**src/rtl/program_loader.sv**
```systemverilog
// rtl/program_loader.sv - boot sequencer that streams instruction words into CPU memory, then releases the CPU
//
// Optional feature macro: RUN_TIMEOUT_EN (bounds the RUN state to RUN_CYCLES cycles).
//
// Ports:
//   clk       in   rising-edge clock
//   reset     in   asynchronous active-low reset
//   start     in   level, accepted only in IDLE; begins a load of prog_len words
//   prog_len  in   number of words to load, captured on start accept
//   in_valid  in   input word valid
//   in_data   in   instruction word
//   in_ready  out  high only in FETCH; word taken on in_valid & in_ready
//   stop      in   ends RUN
//   addrIn    out  instruction-memory byte address
//   dataTemp  out  instruction word
//   wrIn      out  one-cycle write strobe
//   go_contr  out  CPU run enable (high in RUN)
//   busy      out  high outside IDLE
//   done      out  one-cycle pulse in FIN
//   timeout   out  sticky run-budget expiry flag, cleared on start accept
module program_loader #(
    parameter int unsigned     WIDTH      = 32,
    parameter int unsigned     CNT_W      = 16,
    parameter logic [WIDTH-1:0] BASE_ADDR = '0,
    parameter int unsigned     GO_DELAY   = 2,
    parameter int unsigned     RUN_CYCLES = 830
) (
    input  logic             clk,
    input  logic             reset,
    input  logic             start,
    input  logic [CNT_W-1:0] prog_len,
    input  logic             in_valid,
    input  logic [WIDTH-1:0] in_data,
    output logic             in_ready,
    input  logic             stop,
    output logic [WIDTH-1:0] addrIn,
    output logic [WIDTH-1:0] dataTemp,
    output logic             wrIn,
    output logic             go_contr,
    output logic             busy,
    output logic             done,
    output logic             timeout
);

    typedef enum logic [2:0] {
        IDLE, FETCH, SETUP, STROBE, HOLD, GAP, RUN, FIN
    } state_t;

    state_t           state_q, state_d;
    logic [CNT_W-1:0] len_q, len_d;
    logic [CNT_W-1:0] cnt_q, cnt_d;
    logic [WIDTH-1:0] addr_q, addr_d;
    logic [WIDTH-1:0] addr_in_q, addr_in_d;
    logic [WIDTH-1:0] data_q, data_d;
    logic [31:0]      tmr_q, tmr_d;
    logic             timeout_q, timeout_d;
    logic             in_ready_q, wr_q, go_q, busy_q, done_q;

`ifndef RUN_TIMEOUT_EN
    logic unused_run_cycles;
    assign unused_run_cycles = ^RUN_CYCLES;
`endif

    always_comb begin
        state_d   = state_q;
        len_d     = len_q;
        cnt_d     = cnt_q;
        addr_d    = addr_q;
        addr_in_d = addr_in_q;
        data_d    = data_q;
        tmr_d     = tmr_q;
        timeout_d = timeout_q;
        case (state_q)
            IDLE: begin
                if (start) begin
                    len_d     = prog_len;
                    addr_d    = BASE_ADDR;
                    cnt_d     = '0;
                    timeout_d = 1'b0;
                    state_d   = (prog_len == '0) ? FIN : FETCH;
                end
            end
            FETCH: begin
                // in_ready_q is high throughout FETCH, so this is the handshake.
                if (in_valid && in_ready_q) begin
                    data_d    = in_data;
                    addr_in_d = addr_q;
                    state_d   = SETUP;
                end
            end
            SETUP:  state_d = STROBE;
            STROBE: state_d = HOLD;
            HOLD: begin
                // Adding 4 keeps the low two address bits as they were in BASE_ADDR.
                addr_d = addr_q + WIDTH'(4);
                cnt_d  = cnt_q + CNT_W'(1);
                if ((cnt_q + CNT_W'(1)) == len_q) begin
                    tmr_d   = '0;
                    state_d = GAP;
                end else begin
                    state_d = FETCH;
                end
            end
            GAP: begin
                if (tmr_q == 32'(GO_DELAY - 1)) begin
                    tmr_d   = '0;
                    state_d = RUN;
                end else begin
                    tmr_d = tmr_q + 32'd1;
                end
            end
            RUN: begin
`ifdef RUN_TIMEOUT_EN
                // Expiry wins the flag even when stop arrives in the same cycle.
                if (tmr_q == 32'(RUN_CYCLES - 1)) begin
                    timeout_d = 1'b1;
                    state_d   = FIN;
                end else begin
                    tmr_d = tmr_q + 32'd1;
                    if (stop) state_d = FIN;
                end
`else
                if (stop) state_d = FIN;
`endif
            end
            FIN:     state_d = IDLE;
            default: state_d = IDLE;
        endcase
    end

    // Strobes are registered from the next state so they line up with the state they belong to.
    always_ff @(posedge clk or negedge reset) begin
        if (!reset) begin
            state_q    <= IDLE;
            len_q      <= '0;
            cnt_q      <= '0;
            addr_q     <= BASE_ADDR;
            addr_in_q  <= BASE_ADDR;
            data_q     <= '0;
            tmr_q      <= '0;
            timeout_q  <= 1'b0;
            in_ready_q <= 1'b0;
            wr_q       <= 1'b0;
            go_q       <= 1'b0;
            busy_q     <= 1'b0;
            done_q     <= 1'b0;
        end else begin
            state_q    <= state_d;
            len_q      <= len_d;
            cnt_q      <= cnt_d;
            addr_q     <= addr_d;
            addr_in_q  <= addr_in_d;
            data_q     <= data_d;
            tmr_q      <= tmr_d;
            timeout_q  <= timeout_d;
            in_ready_q <= (state_d == FETCH);
            wr_q       <= (state_d == STROBE);
            go_q       <= (state_d == RUN);
            busy_q     <= (state_d != IDLE);
            done_q     <= (state_d == FIN);
        end
    end

    assign in_ready = in_ready_q;
    assign addrIn   = addr_in_q;
    assign dataTemp = data_q;
    assign wrIn     = wr_q;
    assign go_contr = go_q;
    assign busy     = busy_q;
    assign done     = done_q;
    assign timeout  = timeout_q;

endmodule

```
**config.mk**
```make
export PLATFORM = ihp-sg13g2
export DESIGN_NAME = program_loader
export DESIGN_NICKNAME = d
export VERILOG_FILES = /design/src/rtl/program_loader.sv
export SDC_FILE = /design/constraint.sdc
export NUM_CORES = 1
export LEC_CHECK = 0
export BUFFER_PORTS_ARGS = -buffer_cell sg13g2_buf_4
export CAP_MARGIN = 20
export CORE_MARGIN = 24
export CORE_UTILIZATION = 55
export DETAILED_ROUTE_END_ITERATION = 16
export GPL_ROUTABILITY_DRIVEN = 0
export PLACE_DENSITY = 0.85
export SLEW_MARGIN = 10
export SYNTH_ARGS = -nofsm -noshare
export SYNTH_HDL_FRONTEND = slang
export SYNTH_SLANG_ARGS = --single-unit
```
**constraint.sdc**
```tcl
create_clock -name clk -period 2.34 [get_ports clk]
set_input_delay 0.117 -clock clk [delete_from_list [all_inputs] [get_ports clk]]
set_output_delay 0.117 -clock clk [all_outputs]
set_load 0.005 [all_outputs]
```
**ihp-sg13g2_excerpts/config.mk**
```make
# Excerpt of ihp-sg13g2/config.mk
# The design's config.mk overrides what is set with ?=.
export DONT_USE_CELLS += \
sg13g2_lgcp_1 \
sg13g2_sighold \
sg13g2_slgcp_1 \
sg13g2_dfrbp_2
export IO_PLACER_V ?= Metal2
export IO_PLACER_H ?= Metal3
export MIN_ROUTING_LAYER    ?= Metal2
export MAX_ROUTING_LAYER    ?= Metal5
```
**ihp-sg13g2_excerpts/tech.lef**
```lef
# Excerpt of ihp-sg13g2/lef/sg13g2_tech.lef
LAYER Metal2
  TYPE ROUTING ;
  DIRECTION VERTICAL ;
  PITCH 0.48 ;
  WIDTH 0.20 ;
END Metal2
LAYER Metal3
  TYPE ROUTING ;
  DIRECTION HORIZONTAL ;
  PITCH 0.42 ;
  WIDTH 0.20 ;
END Metal3
LAYER Metal4
  TYPE ROUTING ;
  DIRECTION VERTICAL ;
  PITCH 0.48 ;
  WIDTH 0.20 ;
END Metal4
LAYER Metal5
  TYPE ROUTING ;
  DIRECTION HORIZONTAL ;
  PITCH 0.42 ;
  WIDTH 0.20 ;
END Metal5
# Excerpt of ihp-sg13g2/lef/sg13g2_stdcell.lef
SITE CoreSite
  CLASS CORE ;
  SIZE 0.48 BY 3.78 ;
END CoreSite
```
**ihp-sg13g2_excerpts/setRC.tcl**
```tcl
# Excerpt of ihp-sg13g2/setRC.tcl
# kohm/um and pF/um, for estimates until the routed wires are extracted.
set_layer_rc -layer Metal2 -resistance 2.53519E-03 -capacitance 1.69121E-04
set_layer_rc -layer Metal3 -resistance 1.54329E-03 -capacitance 1.82832E-04
set_layer_rc -layer Metal4 -resistance 6.31424E-04 -capacitance 1.66454E-04
set_layer_rc -layer Metal5 -resistance 6.84051E-04 -capacitance 8.57431E-05
set_wire_rc -signal -resistance 2.07259E-03 -capacitance 1.73072E-04
set_wire_rc -clock -resistance 2.48603E-03 -capacitance 1.44812E-04
```
**ihp-sg13g2_excerpts/cells.lib**
```liberty
/* Parts of the Liberty data used for synthesis and timing (excerpt, values as in the source). It
   holds, for a selection of cell families, the type with the most instances after synthesis (run
   1). It also covers part of the worst setup path after layout (run 1). Delay tables are given for
   some arcs of that path, cut to the rows and columns near its slews and loads. Of an arc's
   conditions, only those that set its delay on the path are kept. Other cells, attributes and
   tables are omitted. */
/* ihp-sg13g2/lib/sg13g2_stdcell_typ_1p20V_25C.lib */
library (sg13g2_stdcell_typ_1p20V_25C) {
  delay_model : table_lookup;
  capacitive_load_unit (1,pf);
  leakage_power_unit : "1pW";
  time_unit : "1ns";
  voltage_unit : "1V";
  nom_temperature : 25;
  nom_voltage : 1.2;
  operating_conditions (sg13g2_stdcell_typ_1p20V_25C) {
    process : 1;
    temperature : 25;
    voltage : 1.2;
  }
  lu_table_template (TIMING_DELAY_7x7ds1) {
    variable_1 : input_net_transition;
    variable_2 : total_output_net_capacitance;
  }
  cell (sg13g2_a22oi_1) {
    area : 10.8486;
    pin (Y) {
      direction : "output";
      function : "!((A1*A2)+(B1*B2))";
      timing () {
        related_pin : "B2";
        timing_sense : negative_unate;
        timing_type : combinational;
        when : "(A1 * !A2)";
        cell_fall (TIMING_DELAY_7x7ds1) {
          index_1 ("0.3294, 0.6408, 1.263");
          index_2 ("0.001, 0.0234");
          values ( \
            "0.0935818, 0.263053", \
            "0.1207, 0.346919", \
            "0.156251, 0.466003" \
          );
        }
      }
    }
    pin (A1) {
      direction : "input";
      capacitance : 0.00310361;
      rise_capacitance : 0.00308057;
      fall_capacitance : 0.00312665;
    }
    pin (A2) {
      direction : "input";
      capacitance : 0.00309569;
      rise_capacitance : 0.00314706;
      fall_capacitance : 0.00304433;
    }
    pin (B1) {
      direction : "input";
      capacitance : 0.00303787;
      rise_capacitance : 0.00317505;
      fall_capacitance : 0.0029007;
    }
    pin (B2) {
      direction : "input";
      capacitance : 0.00301539;
      rise_capacitance : 0.00307879;
      fall_capacitance : 0.002952;
    }
  }
  cell (sg13g2_and3_1) {
    area : 12.7008;
    pin (X) {
      direction : "output";
      function : "(A*B*C)";
      timing () {
        related_pin : "A";
        timing_sense : positive_unate;
        timing_type : combinational;
        cell_rise (TIMING_DELAY_7x7ds1) {
          index_1 ("0.0186, 0.0966");
          index_2 ("0.001, 0.0234");
          values ( \
            "0.0899004, 0.165508", \
            "0.1217, 0.197818" \
          );
        }
      }
    }
    pin (A) {
      direction : "input";
      capacitance : 0.00253572;
      rise_capacitance : 0.0025286;
      fall_capacitance : 0.00254283;
    }
    pin (B) {
      direction : "input";
      capacitance : 0.00251441;
      rise_capacitance : 0.00255653;
      fall_capacitance : 0.00247229;
    }
    pin (C) {
      direction : "input";
      capacitance : 0.00252248;
      rise_capacitance : 0.00257661;
      fall_capacitance : 0.00246835;
    }
  }
  cell (sg13g2_dfrbpq_1) {
    area : 48.9888;
    cell_leakage_power : 510.516;
    pin (Q) {
      direction : "output";
      function : "IQ";
    }
    pin (CLK) {
      direction : "input";
      capacitance : 0.00276968;
      rise_capacitance : 0.00296935;
      fall_capacitance : 0.00253673;
    }
    pin (D) {
      direction : "input";
      capacitance : 0.00141962;
      rise_capacitance : 0.00140953;
      fall_capacitance : 0.00142972;
    }
    pin (RESET_B) {
      direction : "input";
      capacitance : 0.00508666;
      rise_capacitance : 0.00509659;
      fall_capacitance : 0.00507838;
    }
    ff (IQ,IQN) {
      clear : "RESET_B'";
      clocked_on : "CLK";
      next_state : "D";
    }
  }
  cell (sg13g2_mux2_1) {
    area : 18.144;
    cell_leakage_power : 246.339;
    pin (X) {
      direction : "output";
      function : "(!S*A0)+(S*A1)";
    }
    pin (A0) {
      direction : "input";
      capacitance : 0.00278055;
      rise_capacitance : 0.00282301;
      fall_capacitance : 0.00273808;
    }
    pin (A1) {
      direction : "input";
      capacitance : 0.00288461;
      rise_capacitance : 0.0029269;
      fall_capacitance : 0.00284232;
    }
    pin (S) {
      direction : "input";
      capacitance : 0.00505031;
      rise_capacitance : 0.00509659;
      fall_capacitance : 0.00500403;
    }
  }
  cell (sg13g2_nand3_1) {
    area : 9.072;
    pin (Y) {
      direction : "output";
      function : "!(A*B*C)";
      timing () {
        related_pin : "B";
        timing_sense : negative_unate;
        timing_type : combinational;
        cell_fall (TIMING_DELAY_7x7ds1) {
          index_1 ("0.0966, 0.174");
          index_2 ("0.0234, 0.039");
          values ( \
            "0.223065, 0.316535", \
            "0.254611, 0.349713" \
          );
        }
      }
    }
    pin (A) {
      direction : "input";
      capacitance : 0.00287977;
      rise_capacitance : 0.00291574;
      fall_capacitance : 0.0028438;
    }
    pin (B) {
      direction : "input";
      capacitance : 0.00300949;
      rise_capacitance : 0.00311491;
      fall_capacitance : 0.00290407;
    }
    pin (C) {
      direction : "input";
      capacitance : 0.00297917;
      rise_capacitance : 0.00310025;
      fall_capacitance : 0.00285809;
    }
  }
  cell (sg13g2_nor4_1) {
    area : 10.8864;
    pin (Y) {
      direction : "output";
      function : "!(A+B+C+D)";
      timing () {
        related_pin : "C";
        timing_sense : negative_unate;
        timing_type : combinational;
        cell_rise (TIMING_DELAY_7x7ds1) {
          index_1 ("0.174, 0.3294");
          index_2 ("0.001, 0.0234, 0.039");
          values ( \
            "0.138547, 0.414868, 0.598958", \
            "0.163263, 0.464243, 0.65016" \
          );
        }
      }
    }
    pin (A) {
      direction : "input";
      capacitance : 0.00298675;
      rise_capacitance : 0.0029524;
      fall_capacitance : 0.00302109;
    }
    pin (B) {
      direction : "input";
      capacitance : 0.003003;
      rise_capacitance : 0.00299387;
      fall_capacitance : 0.00301212;
    }
    pin (C) {
      direction : "input";
      capacitance : 0.00297233;
      rise_capacitance : 0.00298617;
      fall_capacitance : 0.00295848;
    }
    pin (D) {
      direction : "input";
      capacitance : 0.00283259;
      rise_capacitance : 0.00292446;
      fall_capacitance : 0.00274073;
    }
  }
  cell (sg13g2_o21ai_1) {
    area : 9.072;
    cell_leakage_power : 126.64;
    pin (Y) {
      direction : "output";
      function : "!((A1+A2)*B1)";
    }
    pin (A1) {
      direction : "input";
      capacitance : 0.00337155;
      rise_capacitance : 0.00346418;
      fall_capacitance : 0.00327892;
    }
    pin (A2) {
      direction : "input";
      capacitance : 0.0033406;
      rise_capacitance : 0.00352754;
      fall_capacitance : 0.00315366;
    }
    pin (B1) {
      direction : "input";
      capacitance : 0.00320963;
      rise_capacitance : 0.00329962;
      fall_capacitance : 0.00311964;
    }
  }
}
```
### Use of the excerpt's cells after synthesis (run 1)

Cells by type:

| library cell | number | area of all instances (um^2) |
|---|---|---|
| dfrbpq_1 | 164 | 8034.2 |
| o21ai_1 | 89 | 807.4 |
| mux2_1 | 87 | 1578.5 |
| nand3_1 | 33 | 299.4 |
| nor4_1 | 24 | 261.3 |
| and3_1 | 10 | 127.0 |
| a22oi_1 | 7 | 75.9 |
| types not in the excerpt (27) | 405 | 3772.1 |
| total | 819 | 14955.8 |

### Cell delays on the worst setup path of the routed design (run 1)

With extracted wires. A load is pins plus wire; the timer also models wire resistance, so a delay can differ from the table's value at that load.

| start of the path | value |
|---|---|
| path kind | register to register |
| clock arrival at the launching flip-flop | 0.3694 ns |

Arc by arc:

| library cell | timing arc | edge in and out | wire delay to the input (ns) | slew at the input (ns) | fanout | load (pF) | cell delay (ns) | arrival at the output (ns) |
|---|---|---|---|---|---|---|---|---|
| dfrbpq_1 | CLK -> Q | rise -> rise | 0.0000 | 0.0291 | 6 | 0.0247 | 0.2303 | 0.5997 |
| nand3_1 | B -> Y | rise -> fall | 0.0000 | 0.1061 | 8 | 0.0327 | 0.2826 | 0.8823 |
| nor4_1 | C -> Y | fall -> rise | 0.0004 | 0.2857 | 2 | 0.0130 | 0.3140 | 1.1966 |
| mux2_1 | S -> X | rise -> rise | 0.0002 | 0.2864 | 2 | 0.0085 | 0.1860 | 1.3828 |
| and3_1 | A -> X | rise -> rise | 0.0001 | 0.0517 | 2 | 0.0086 | 0.1290 | 1.5119 |
| nand4_1 | C -> Y | rise -> fall | 0.0001 | 0.0531 | 2 | 0.0102 | 0.1642 | 1.6761 |
| o21ai_1 | A2 -> Y | fall -> rise | 0.0001 | 0.1469 | 6 | 0.0370 | 0.3687 | 2.0450 |
| a22oi_1 | B2 -> Y | rise -> fall | 0.0006 | 0.3875 | 1 | 0.0045 | 0.1269 | 2.1724 |

| at the end point | value |
|---|---|
| data arrival time | 2.1725 ns |
| data required time | 2.5600 ns |
| slack | 0.3875 ns |

==> out/qor.txt, run 1 <==
Clk network pwr share = 30.1%
Max-fanout violation count = 1
GRT Total Usage = 9.06%
Ys flop type = dfrbpq_1
Failing checks = max-fanout violations
HP Class = in2async
Worst-Margin Slew = 0.428 ns
Cell family with most CP delay = simple AND/OR/NAND/NOR gates
Vias in the first global route = 6903
IO Pins = 123
Yosys top cell by area = dfrbpq_1
CTS Buffer Depth = 3
First-pass GRT wire length = 48000 µm
Initial drt markers = 455
Synth Area per Inst = 18.3 µm²
CP Data Arrival Time = 2.17 ns
LEAKAGE = 622 nW
H-Tree Depth = 5
Seq pwr share = 50.4%
Routed length per instance = 29.3 µm
Most frequent cell after synthesis = dfrbpq_1
Slowest-stage cell, CP = o21ai_1
Post-synthesis cell type count = 34
Worst-path clk slew = 0.03 ns
CP Max Fanout = 8
Post-cts sizing count = 0
Ranking of synthesized cells by area = dfrbpq_1, mux2_1, o21ai_1
Die Ht = 213 µm
Fill cell count = 1072
Antenna Violating Nets Remaining = 0
DP Wirelength = 21700 µm
Sw frac = 21.1%
Pre-Repair DR Iteration Count = 5
Initial antenna violation count = 0
Synthesized instance count = 819
Status = complete, but fails checks
Setup Skew = 0.0103 ns
Latest clock arrival within the worst-skew pair = 0.37 ns
P per Cell Area = 520 nW/µm²
Sw power = 2.07 mW
Max_cap viols = 0
Post-route DRC = 0
CTS root buffer = buf_8
CP Cell Sequence = nand3_1, nor4_1, mux2_1, and3_1, nand4_1, o21ai_1, a22oi_1
Wl on Metal2 = 16100 µm
CTS Sinks = 164
Tap cells = 0
Routed Metal4 length = 1010 µm
Syn. warnings = 1
Starting Density = 57.2%
Total inserted antenna cells = 0
Nets@finish = 1095
Post-synthesis sequential area ratio = 53.7%
Unrepaired setup endpoints after global routing = no
Total power draw = 9.80 mW
Fin crit share = 83.4%
Share of cells above drive strength 1 = 17.6%
Internal power = 7.73 mW
FF+latch count, synth = 164
Chip Width = 213 µm
Max incr delay on CP = 0.37 ns
Core area = 26100 µm²
Hold violation count in the final report = 0
Max Slew Vio Count = 0
Peak supply drop = 12.8 mV
Tmin final = 1.95 ns
Netlist Area Pre-Place = 15000 µm²
PortBufs = 119
Layout area overhead = 26.0%
TNS Setup = 0 ns
Crit path launch type = register
Overflow after GRT = 0
Metal3 routed WL = 13400 µm
CTS Buf Count = 49
DR vias/cell = 6.60
Post-synth top area share = 53.7%
CTS tree = built
Critical path buffers and inverters = 0
Rows = 42
Max-slew headroom = 82.9%
List of most frequent post-synthesis cells = dfrbpq_1, o21ai_1, mux2_1, nand2_1
DR vias = 6895
Worst Path Required = 2.56 ns
Final setup viols = 0
Largest net degree at the start of global routing = 17
Die area = 45300 µm²
Crit end category = register
Final wirelength = 30600 µm
Combinational Power Share = 19.5%
Critical path class = reg2reg
FMAX = 512 MHz
## power by group through the flow
stage / sequential [mW] / clock, mW / combinational (mW)
final: 4.94 / 2.95 / 1.92
after global routing: 4.99 / 3.10 / 2.08
after CTS: 4.93 / 2.96 / 1.90
after detailed placement: 4.96 / 0 / 1.82
after global placement: 4.93 / 0 / 1.79
after floorplan: 4.84 / 0 / 1.15
## registers in the layout, indices dropped and copies added (netlist names)
name and cells:
dataTemp 32, tmr_q 32, addrIn 30, addr_q 30, cnt_q 16, len_q 16
state_q 3, busy 1, done 1, go_contr 1, in_ready 1, wrIn 1
## worst paths after layout
check | from | to | slack, ns | depth (start not counted)
max | cnt_q[0] | tmr_q[6] | 0.39 | 7
min | reset | addr_q[3] | 0.1 | 2
max reg2reg | cnt_q[0] | tmr_q[6] | 0.39 | 7
min reg2reg | tmr_q[31] | tmr_q[31] | 0.31 | 2
max in group asynchronous | reset | dataTemp[31] | 1.59 | 4
min in group clk | start | state_q[0] | 0.16 | 5
## per-stage QoR
step | setup slack [ns] | cells | hold slack, ns | instance area, µm² | utilization (%)
6_report | 0.387 | 1044 | 0.0969 | 18800 | 72.1
5_1_grt | 0.210 | 1044 | 0.0722 | 18800 | 72.1
4_1_cts | 0.416 | 1044 | 0.0877 | 18800 | 72.1
3_5_place_dp | 0.416 | 943 | 0.304 | 16500 | 63.3
3_3_place_gp | 0.505 | 943 | 0.296 | 16500 | 63.3
2_1_floorplan | 0.718 | 821 | 0.214 | 15000 | -
## final cells by class
| class | count | area [µm²] | area share [%] |
|---|---|---|---|
| clock inverters | 4 | 21.8 | 0.116 |
| multi-input cells | 558 | 6080 | 32.3 |
| repair buffers | 239 | 3040 | 16.1 |
| clock buffers | 49 | 1500 | 7.98 |
| inverters | 27 | 147 | 0.780 |
| flip-flops and latches | 164 | 8030 | 42.6 |
| tie cells | 3 | 21.8 | 0.116 |
## cells by family after synthesis
group	count (synthesis)	synth area share, %
DFF	164	53.7
and+or+nand+nor	303	18.9
other	1	0.0485
buffers and inverters	96	5.57
muxes	87	10.6
AOI/OAI and AO/OA	152	9.64
xor gates and xnor gates	16	1.55
## routing by layer
layer,vias to the layer above,track usage [%],share of wire [%]
Metal2,3226,23.3,53
Metal3,213,14.0,44
Metal5,-,0,0.21
Metal1,3444,-,-
Metal4,12,0,3.3
## placed cells by master (no fill, tap or decap), types with 2 or more instances in the layout
cell	synthesis	layout
nor4_1	24	24
or3_1	2	2
tielo	1	3
a21o_1	14	14
and3_1	10	10
o21ai_1	89	89
nor4_2	2	2
nor2b_1	11	11
nand4_1	22	22
dlygate4sd3_1	0	48
buf_1	42	70
buf_2	16	2
buf_16	1	16
nand2b_1	12	12
or2_1	9	9
xor2_1	8	8
nand3_1	33	33
a22oi_1	7	7
buf_4	5	119
and2_1	21	21
inv_1	27	31
mux2_1	87	87
dfrbpq_1	164	164
nor2_2	5	5
and4_1	8	8
a21oi_1	42	42
nor2_1	40	40
nor3_2	6	6
xnor2_1	8	8
nor3_1	26	26
buf_8	5	33
nand2_1	66	66
nand3b_1	4	4
## what timing repair did
| action | 4_1_cts | 5_1_grt |
|---|---|---|
| hold endpoints to repair | 48 | 0 |
| hold buffers | 48 | 0 |
| setup buffers | 0 | 0 |
Note: power is estimated with default switching activity, not from simulation.
==> inputs of run 2 (changes only) <==
Clock period 2.34 ns to 2 ns, I/O delays scaled along.
==> run 2 against run 1 <==
- the flow still finishes with violations (max-fanout violations)
- fmax increased by 9.3%
- cell area increased by 0.41%
- largest power group unchanged
- count of clock-buffer cells in the layout unchanged
- sequential share of layout area decreased by 0.18 points
- clock skew decreased by 0.0014 ns
- utilization increased by 0.30 points
- via count decreased by 3.8%
- die area unchanged
- setup slack got worse by 0.17 ns
==> out/qor.txt, run 2 (synthesis gave the netlist of run 1 again) <==
Status = complete, but fails checks
Failing checks = max-fanout violations
Final wirelength = 29300 µm
Seq pwr share = 50.5%
Crit path launch type = register
TNS Setup = 0 ns
Unrepaired setup endpoints after global routing = no
P per Cell Area = 605 nW/µm²
CTS root buffer = buf_8
First-pass GRT wire length = 46200 µm
Routed length per instance = 27.9 µm
Slowest-stage cell, CP = nor4_1
Tmin final = 1.79 ns
Post-cts sizing count = 0
HP Class = in2reg
Total inserted antenna cells = 0
Internal power = 9.05 mW
CTS Buf Count = 49
CTS Buffer Depth = 3
Hold Crit Endpoint = busy
LEAKAGE = 625 nW
DR vias = 6633
Overflow after GRT = 0
Share of cells above drive strength 1 = 18.1%
Worst Path Required = 2.24 ns
Fill cell count = 1051
GRT Total Usage = 8.69%
RR Startpoint = cnt_q[4]
CTS Sinks = 164
R2R Setup Slk = 0.21 ns
Crit end category = register
Tap cells = 0
CTS tree = built
Max-slew headroom = 85.9%
Critical path class = reg2reg
Setup Skew = 0.00888 ns
FF-to-FF path depth = 8
Sw power = 2.39 mW
Post-route DRC = 0
Final setup viols = 0
Peak supply drop = 11.2 mV
Rows = 42
Initial antenna violation count = 0
Antenna Violating Nets Remaining = 0
Die area = 45300 µm²
CP Max Fanout = 8
Vias in the first global route = 6792
FMAX = 560 MHz
Initial drt markers = 354
Setup WS post-layout = 0.214 ns
Max-fanout violation count = 1
Fin crit share = 89.3%
CP Data Arrival Time = 2.03 ns
DR vias/cell = 6.32
Combinational Power Share = 19.5%
DP Wirelength = 21000 µm
Nets@finish = 1101
Core area = 26100 µm²
Cell depth of the worst min-delay path = 5
Clk network pwr share = 30.0%
Latest clock arrival within the worst-skew pair = 0.37 ns
Layout area overhead = 26.5%
Most frequent cells in the layout = dfrbpq_1, buf_4, o21ai_1, mux2_1, buf_1
Hold Startpoint = start
Max_cap viols = 0
Most common cell after layout, fill and taps aside = dfrbpq_1
Dpl ws = 0.216 ns
Hold violation count in the final report = 0
Worst-Margin Slew = 0.354 ns
R2R Path End = tmr_q[27]
Max Slew Vio Count = 0
Max incr delay on CP = 0.30 ns
Pre-Repair DR Iteration Count = 4
CP Cell Sequence = nand3_1, nor4_1, mux2_1, and3_1, nand3_1, nor3_1, buf_1, o21ai_1
Worst-path clk slew = 0.03 ns
Multi-input gate area = 6080 µm²
PortBufs = 119
IO Pins = 123
H-Tree Depth = 5
Starting Density = 57.2%
Register Area = 8030 µm²
Largest net degree at the start of global routing = 17
Die Ht = 213 µm
Worst path most repeated cell = nand3_1
Chip Width = 213 µm
Sw frac = 20.9%
run 2: changes by cell type in the layout (fill, tap and decap cells not counted), sizes merged:
cell / before / now
dlygate4sd3: 48 / 49
buf: 240 / 245
run 2: final cells by class:
| cell class | count | share of cell area, % |
|---|---|---|
| clock buffers | 49 | 7.95 |
| tie cells | 3 | 0.115 |
| repair buffers | 245 | 16.5 |
| multi-input cells | 558 | 32.1 |
| flip-flops and latches | 164 | 42.5 |
| inverters | 27 | 0.777 |
| clock inverters | 4 | 0.115 |
run 2: power groups by stage:
stage	logic, mW	clock network, mW	registers (mW)
floorplan	1.35	0	5.66
global placement	2.10	0	5.77
detailed placement	2.13	0	5.79
CTS	2.21	3.45	5.76
global route	2.43	3.62	5.84
finish	2.23	3.44	5.78
run 2: metrics by stage:
stage          area (µm²)  power (mW)  std cells  util (%)  hold WS (ns)
2_1_floorplan       15000        7.01        821         -         0.197
3_3_place_gp        16600        7.87        947      63.5         0.292
4_1_cts             18900        11.4       1049      72.4         0.129
6_report            18900        11.4       1050      72.4         0.154
5_1_grt             18900        11.9       1050      72.4         0.179
3_5_place_dp        16600        7.92        947      63.5         0.296
run 2: critical path: cells and delay by family (launching register included):
kind	cells	cell delay (ns)
AO/OA/AOI/OAI	1	0.10
buffers and inverters	1	0.19
flip-flops	1	0.26
multiplexers	1	0.18
AND/OR/NAND/NOR	5	0.93
run 2: how the worst max path moves through the flow:
stage | start | to | slack [ns] | cells past startpoint
after floorplan | cnt_q[0] | tmr_q[13] | 0.38 | 11
after global placement | cnt_q[4] | tmr_q[12] | 0.26 | 7
after detailed placement | cnt_q[4] | tmr_q[4] | 0.22 | 7
after CTS | cnt_q[4] | tmr_q[4] | 0.19 | 7
after global routing | addr_q[3] | addr_q[26] | 0.04 | 8
final | cnt_q[4] | tmr_q[27] | 0.21 | 8
run 2: timing repair:
action | in CTS | in global routing
hold buffers | 49 | 0
endpoints found under the setup margin | 0 | 4
hold endpoints to repair | 49 | 0
setup buffers | 0 | 1
run 2: routing by layer:
metal   wire length, µm  GRT usage, %
Metal3            13300          13.9
Metal5               55             0
Metal4              740        0.0194
Metal2            15200          21.7
==> inputs of run 3 (changes only) <==
--- a/config.mk
+++ b/config.mk
@@ -8,5 +8,4 @@
 export BUFFER_PORTS_ARGS = -buffer_cell sg13g2_buf_4
 export CAP_MARGIN = 20
-export CORE_MARGIN = 24
 export CORE_UTILIZATION = 55
 export DETAILED_ROUTE_END_ITERATION = 16
==> constraint.sdc (replaced) <==
create_clock -name clk -period 2 [get_ports clk]
set_input_delay 0.2 -clock clk [delete_from_list [all_inputs] [get_ports clk]]
set_output_delay 0.2 -clock clk [all_outputs]
set_load 0.005 [all_outputs]
==> run 3 against run 2 <==
- the flow still finishes with violations (max-fanout violations)
- fmax fell by 3.8%
- via count decreased by 0.83%
- wire length fell by 4.7%
- cell area shrank 2.5%
- cell count down 2.6%
- first-iteration DRC count increased by 23%
- critical path type unchanged
- utilization down 3.5 points
- critical endpoint is now tmr_q[15]
- largest power group unchanged
- worst hold slack got worse by 0.13 ns
- register-to-register slack got worse by 0.07 ns
- sequential power about the same
- setup slack worse by 0.070 ns
- count of clock-buffer cells in the layout unchanged
==> out/qor.txt, run 3 (synthesis gave the netlist of run 1 again) <==
Setup WS post-layout = 0.144 ns
Max_cap viols = 0
Post-layout util = 69.0%
IO Pins = 123
CTS tree = built
Hold Startpoint = prog_len[10]
Routed Metal4 length = 777 µm
Max-slew headroom = 87.1%
Most frequent cells in the layout = dfrbpq_1, buf_4, o21ai_1, mux2_1, buf_1
FMAX = 539 MHz
Chip Width = 200 µm
RR Startpoint = cnt_q[1]
Total inserted antenna cells = 0
Starting Density = 55.9%
Placed insts = 951
Latest clock arrival within the worst-skew pair = 0.37 ns
Setup Skew = 0.00842 ns
Fill cell count = 1160
Hold Crit Endpoint = len_q[10]
Pre-Repair DR Iteration Count = 4
CP Data Arrival Time = 2.10 ns
DR vias = 6578
FF-to-FF path depth = 9
HP Class = in2reg
Rows = 43
Final setup viols = 0
Top Metal Used = Metal5
Crit end category = register
Die Ht = 200 µm
Crit path launch type = register
Failing checks = max-fanout violations
Max-fanout violation count = 1
Finished layout cell area = 18500 µm²
Nets@finish = 1074
LEAKAGE = 673 nW
Core area = 26800 µm²
Antenna Violating Nets Remaining = 0
Worst Path Required = 2.24 ns
H-Tree Depth = 5
Post-route DRC = 0
Vias in the first global route = 6461
Placed instance area = 16600 µm²
CTS root buffer = buf_8
PortBufs = 119
Max Slew Vio Count = 0
Layout Cells excl Fill = 1023
Layout area overhead = 23.4%
Die area = 40000 µm²
R2R Path End = tmr_q[15]
Total power draw = 11.4 mW
Metal3 routed WL = 12600 µm
Hold violation count in the final report = 0
CTS Buf Count = 49
P per Cell Area = 617 nW/µm²
Tmin final = 1.86 ns
CP Max Fanout = 8
R2R Setup Slk = 0.14 ns
TNS Setup = 0 ns
Most common cell after layout, fill and taps aside = dfrbpq_1
Largest net degree at the start of global routing = 17
Initial drt markers = 435
Tap cells = 0
Cell depth of the worst min-delay path = 2
DP Wirelength = 20400 µm
Peak supply drop = 10.1 mV
GRT Total Usage = 9.01%
Worst-Margin Slew = 0.322 ns
Routed length per instance = 27.3 µm
DR vias/cell = 6.43
CTS Sinks = 164
Dpl ws = 0.153 ns
Final hold slack = 0.0256 ns
Status = complete, but fails checks
CTS Buffer Depth = 3
Overflow after GRT = 0
Fin crit share = 92.8%
Worst-path clk slew = 0.03 ns
Final wirelength = 28000 µm
Share of cells above drive strength 1 = 18.7%
Post-cts sizing count = 0
Wl on Metal2 = 14500 µm
First-pass GRT wire length = 42100 µm
Unrepaired setup endpoints after global routing = no
Initial antenna violation count = 0
Critical path class = reg2reg
==> run 3: cell count changes in the layout (fill, tap and decap cells not counted), sizes merged <==
cell	previous run	this run
buf	245	250
dlygate4sd3	49	17
==> run 3: what timing repair did <==
item	4_1_cts	5_1_grt
hold buffers	2	15
endpoints found under the setup margin	0	14
hold endpoints to repair	2	15
setup buffers	0	2
==> run 3: worst max-delay path by stage <==
stage | startpoint | to | slack (ns) | cells after the start
floorplan | cnt_q[0] | tmr_q[13] | 0.38 | 11
global placement | cnt_q[4] | tmr_q[15] | 0.19 | 8
detailed placement | cnt_q[4] | tmr_q[15] | 0.15 | 8
CTS | cnt_q[4] | tmr_q[23] | 0.09 | 8
global route | cnt_q[1] | tmr_q[23] | 0.003 | 9
finish | cnt_q[1] | tmr_q[15] | 0.14 | 9
==> run 3: power by group <==
part | switching (mW) | total [mW] | internal (mW)
combinational | 0.941 | 2.18 | 1.24
sequential | 0.358 | 5.77 | 5.41
clock | 1.05 | 3.42 | 2.37
total | 2.35 | 11.4 | 9.03
==> run 3: area by class of cell <==
cell class                 count  area (µm²)  area share (%)
timing repair buffer         218        2640            14.3
clock inverter                 4        21.8           0.118
clock buffer                  49        1500            8.15
tie                            3        21.8           0.118
multi-input combinational    558        6080            33.0
sequential                   164        8030            43.5
inverter                      27         147           0.796
==> run 3: worst max-delay path, stage by stage, from the launching register on <==
cell and delay [ns]:
dfrbpq_1 0.23, and3_2 0.17, buf_1 0.17, and4_1 0.23, nand4_1 0.16, nand4_1 0.11, nand3_1 0.11, nor4_2 0.19
buf_1 0.26, nor4_1 0.10
==> run 3: layer usage <==
layer | global-route usage, % | up-vias
Metal5 | 0 | -
Metal4 | 0.0443 | 2
Metal1 | - | 3400
Metal3 | 14.6 | 149
Metal2 | 22.1 | 3027
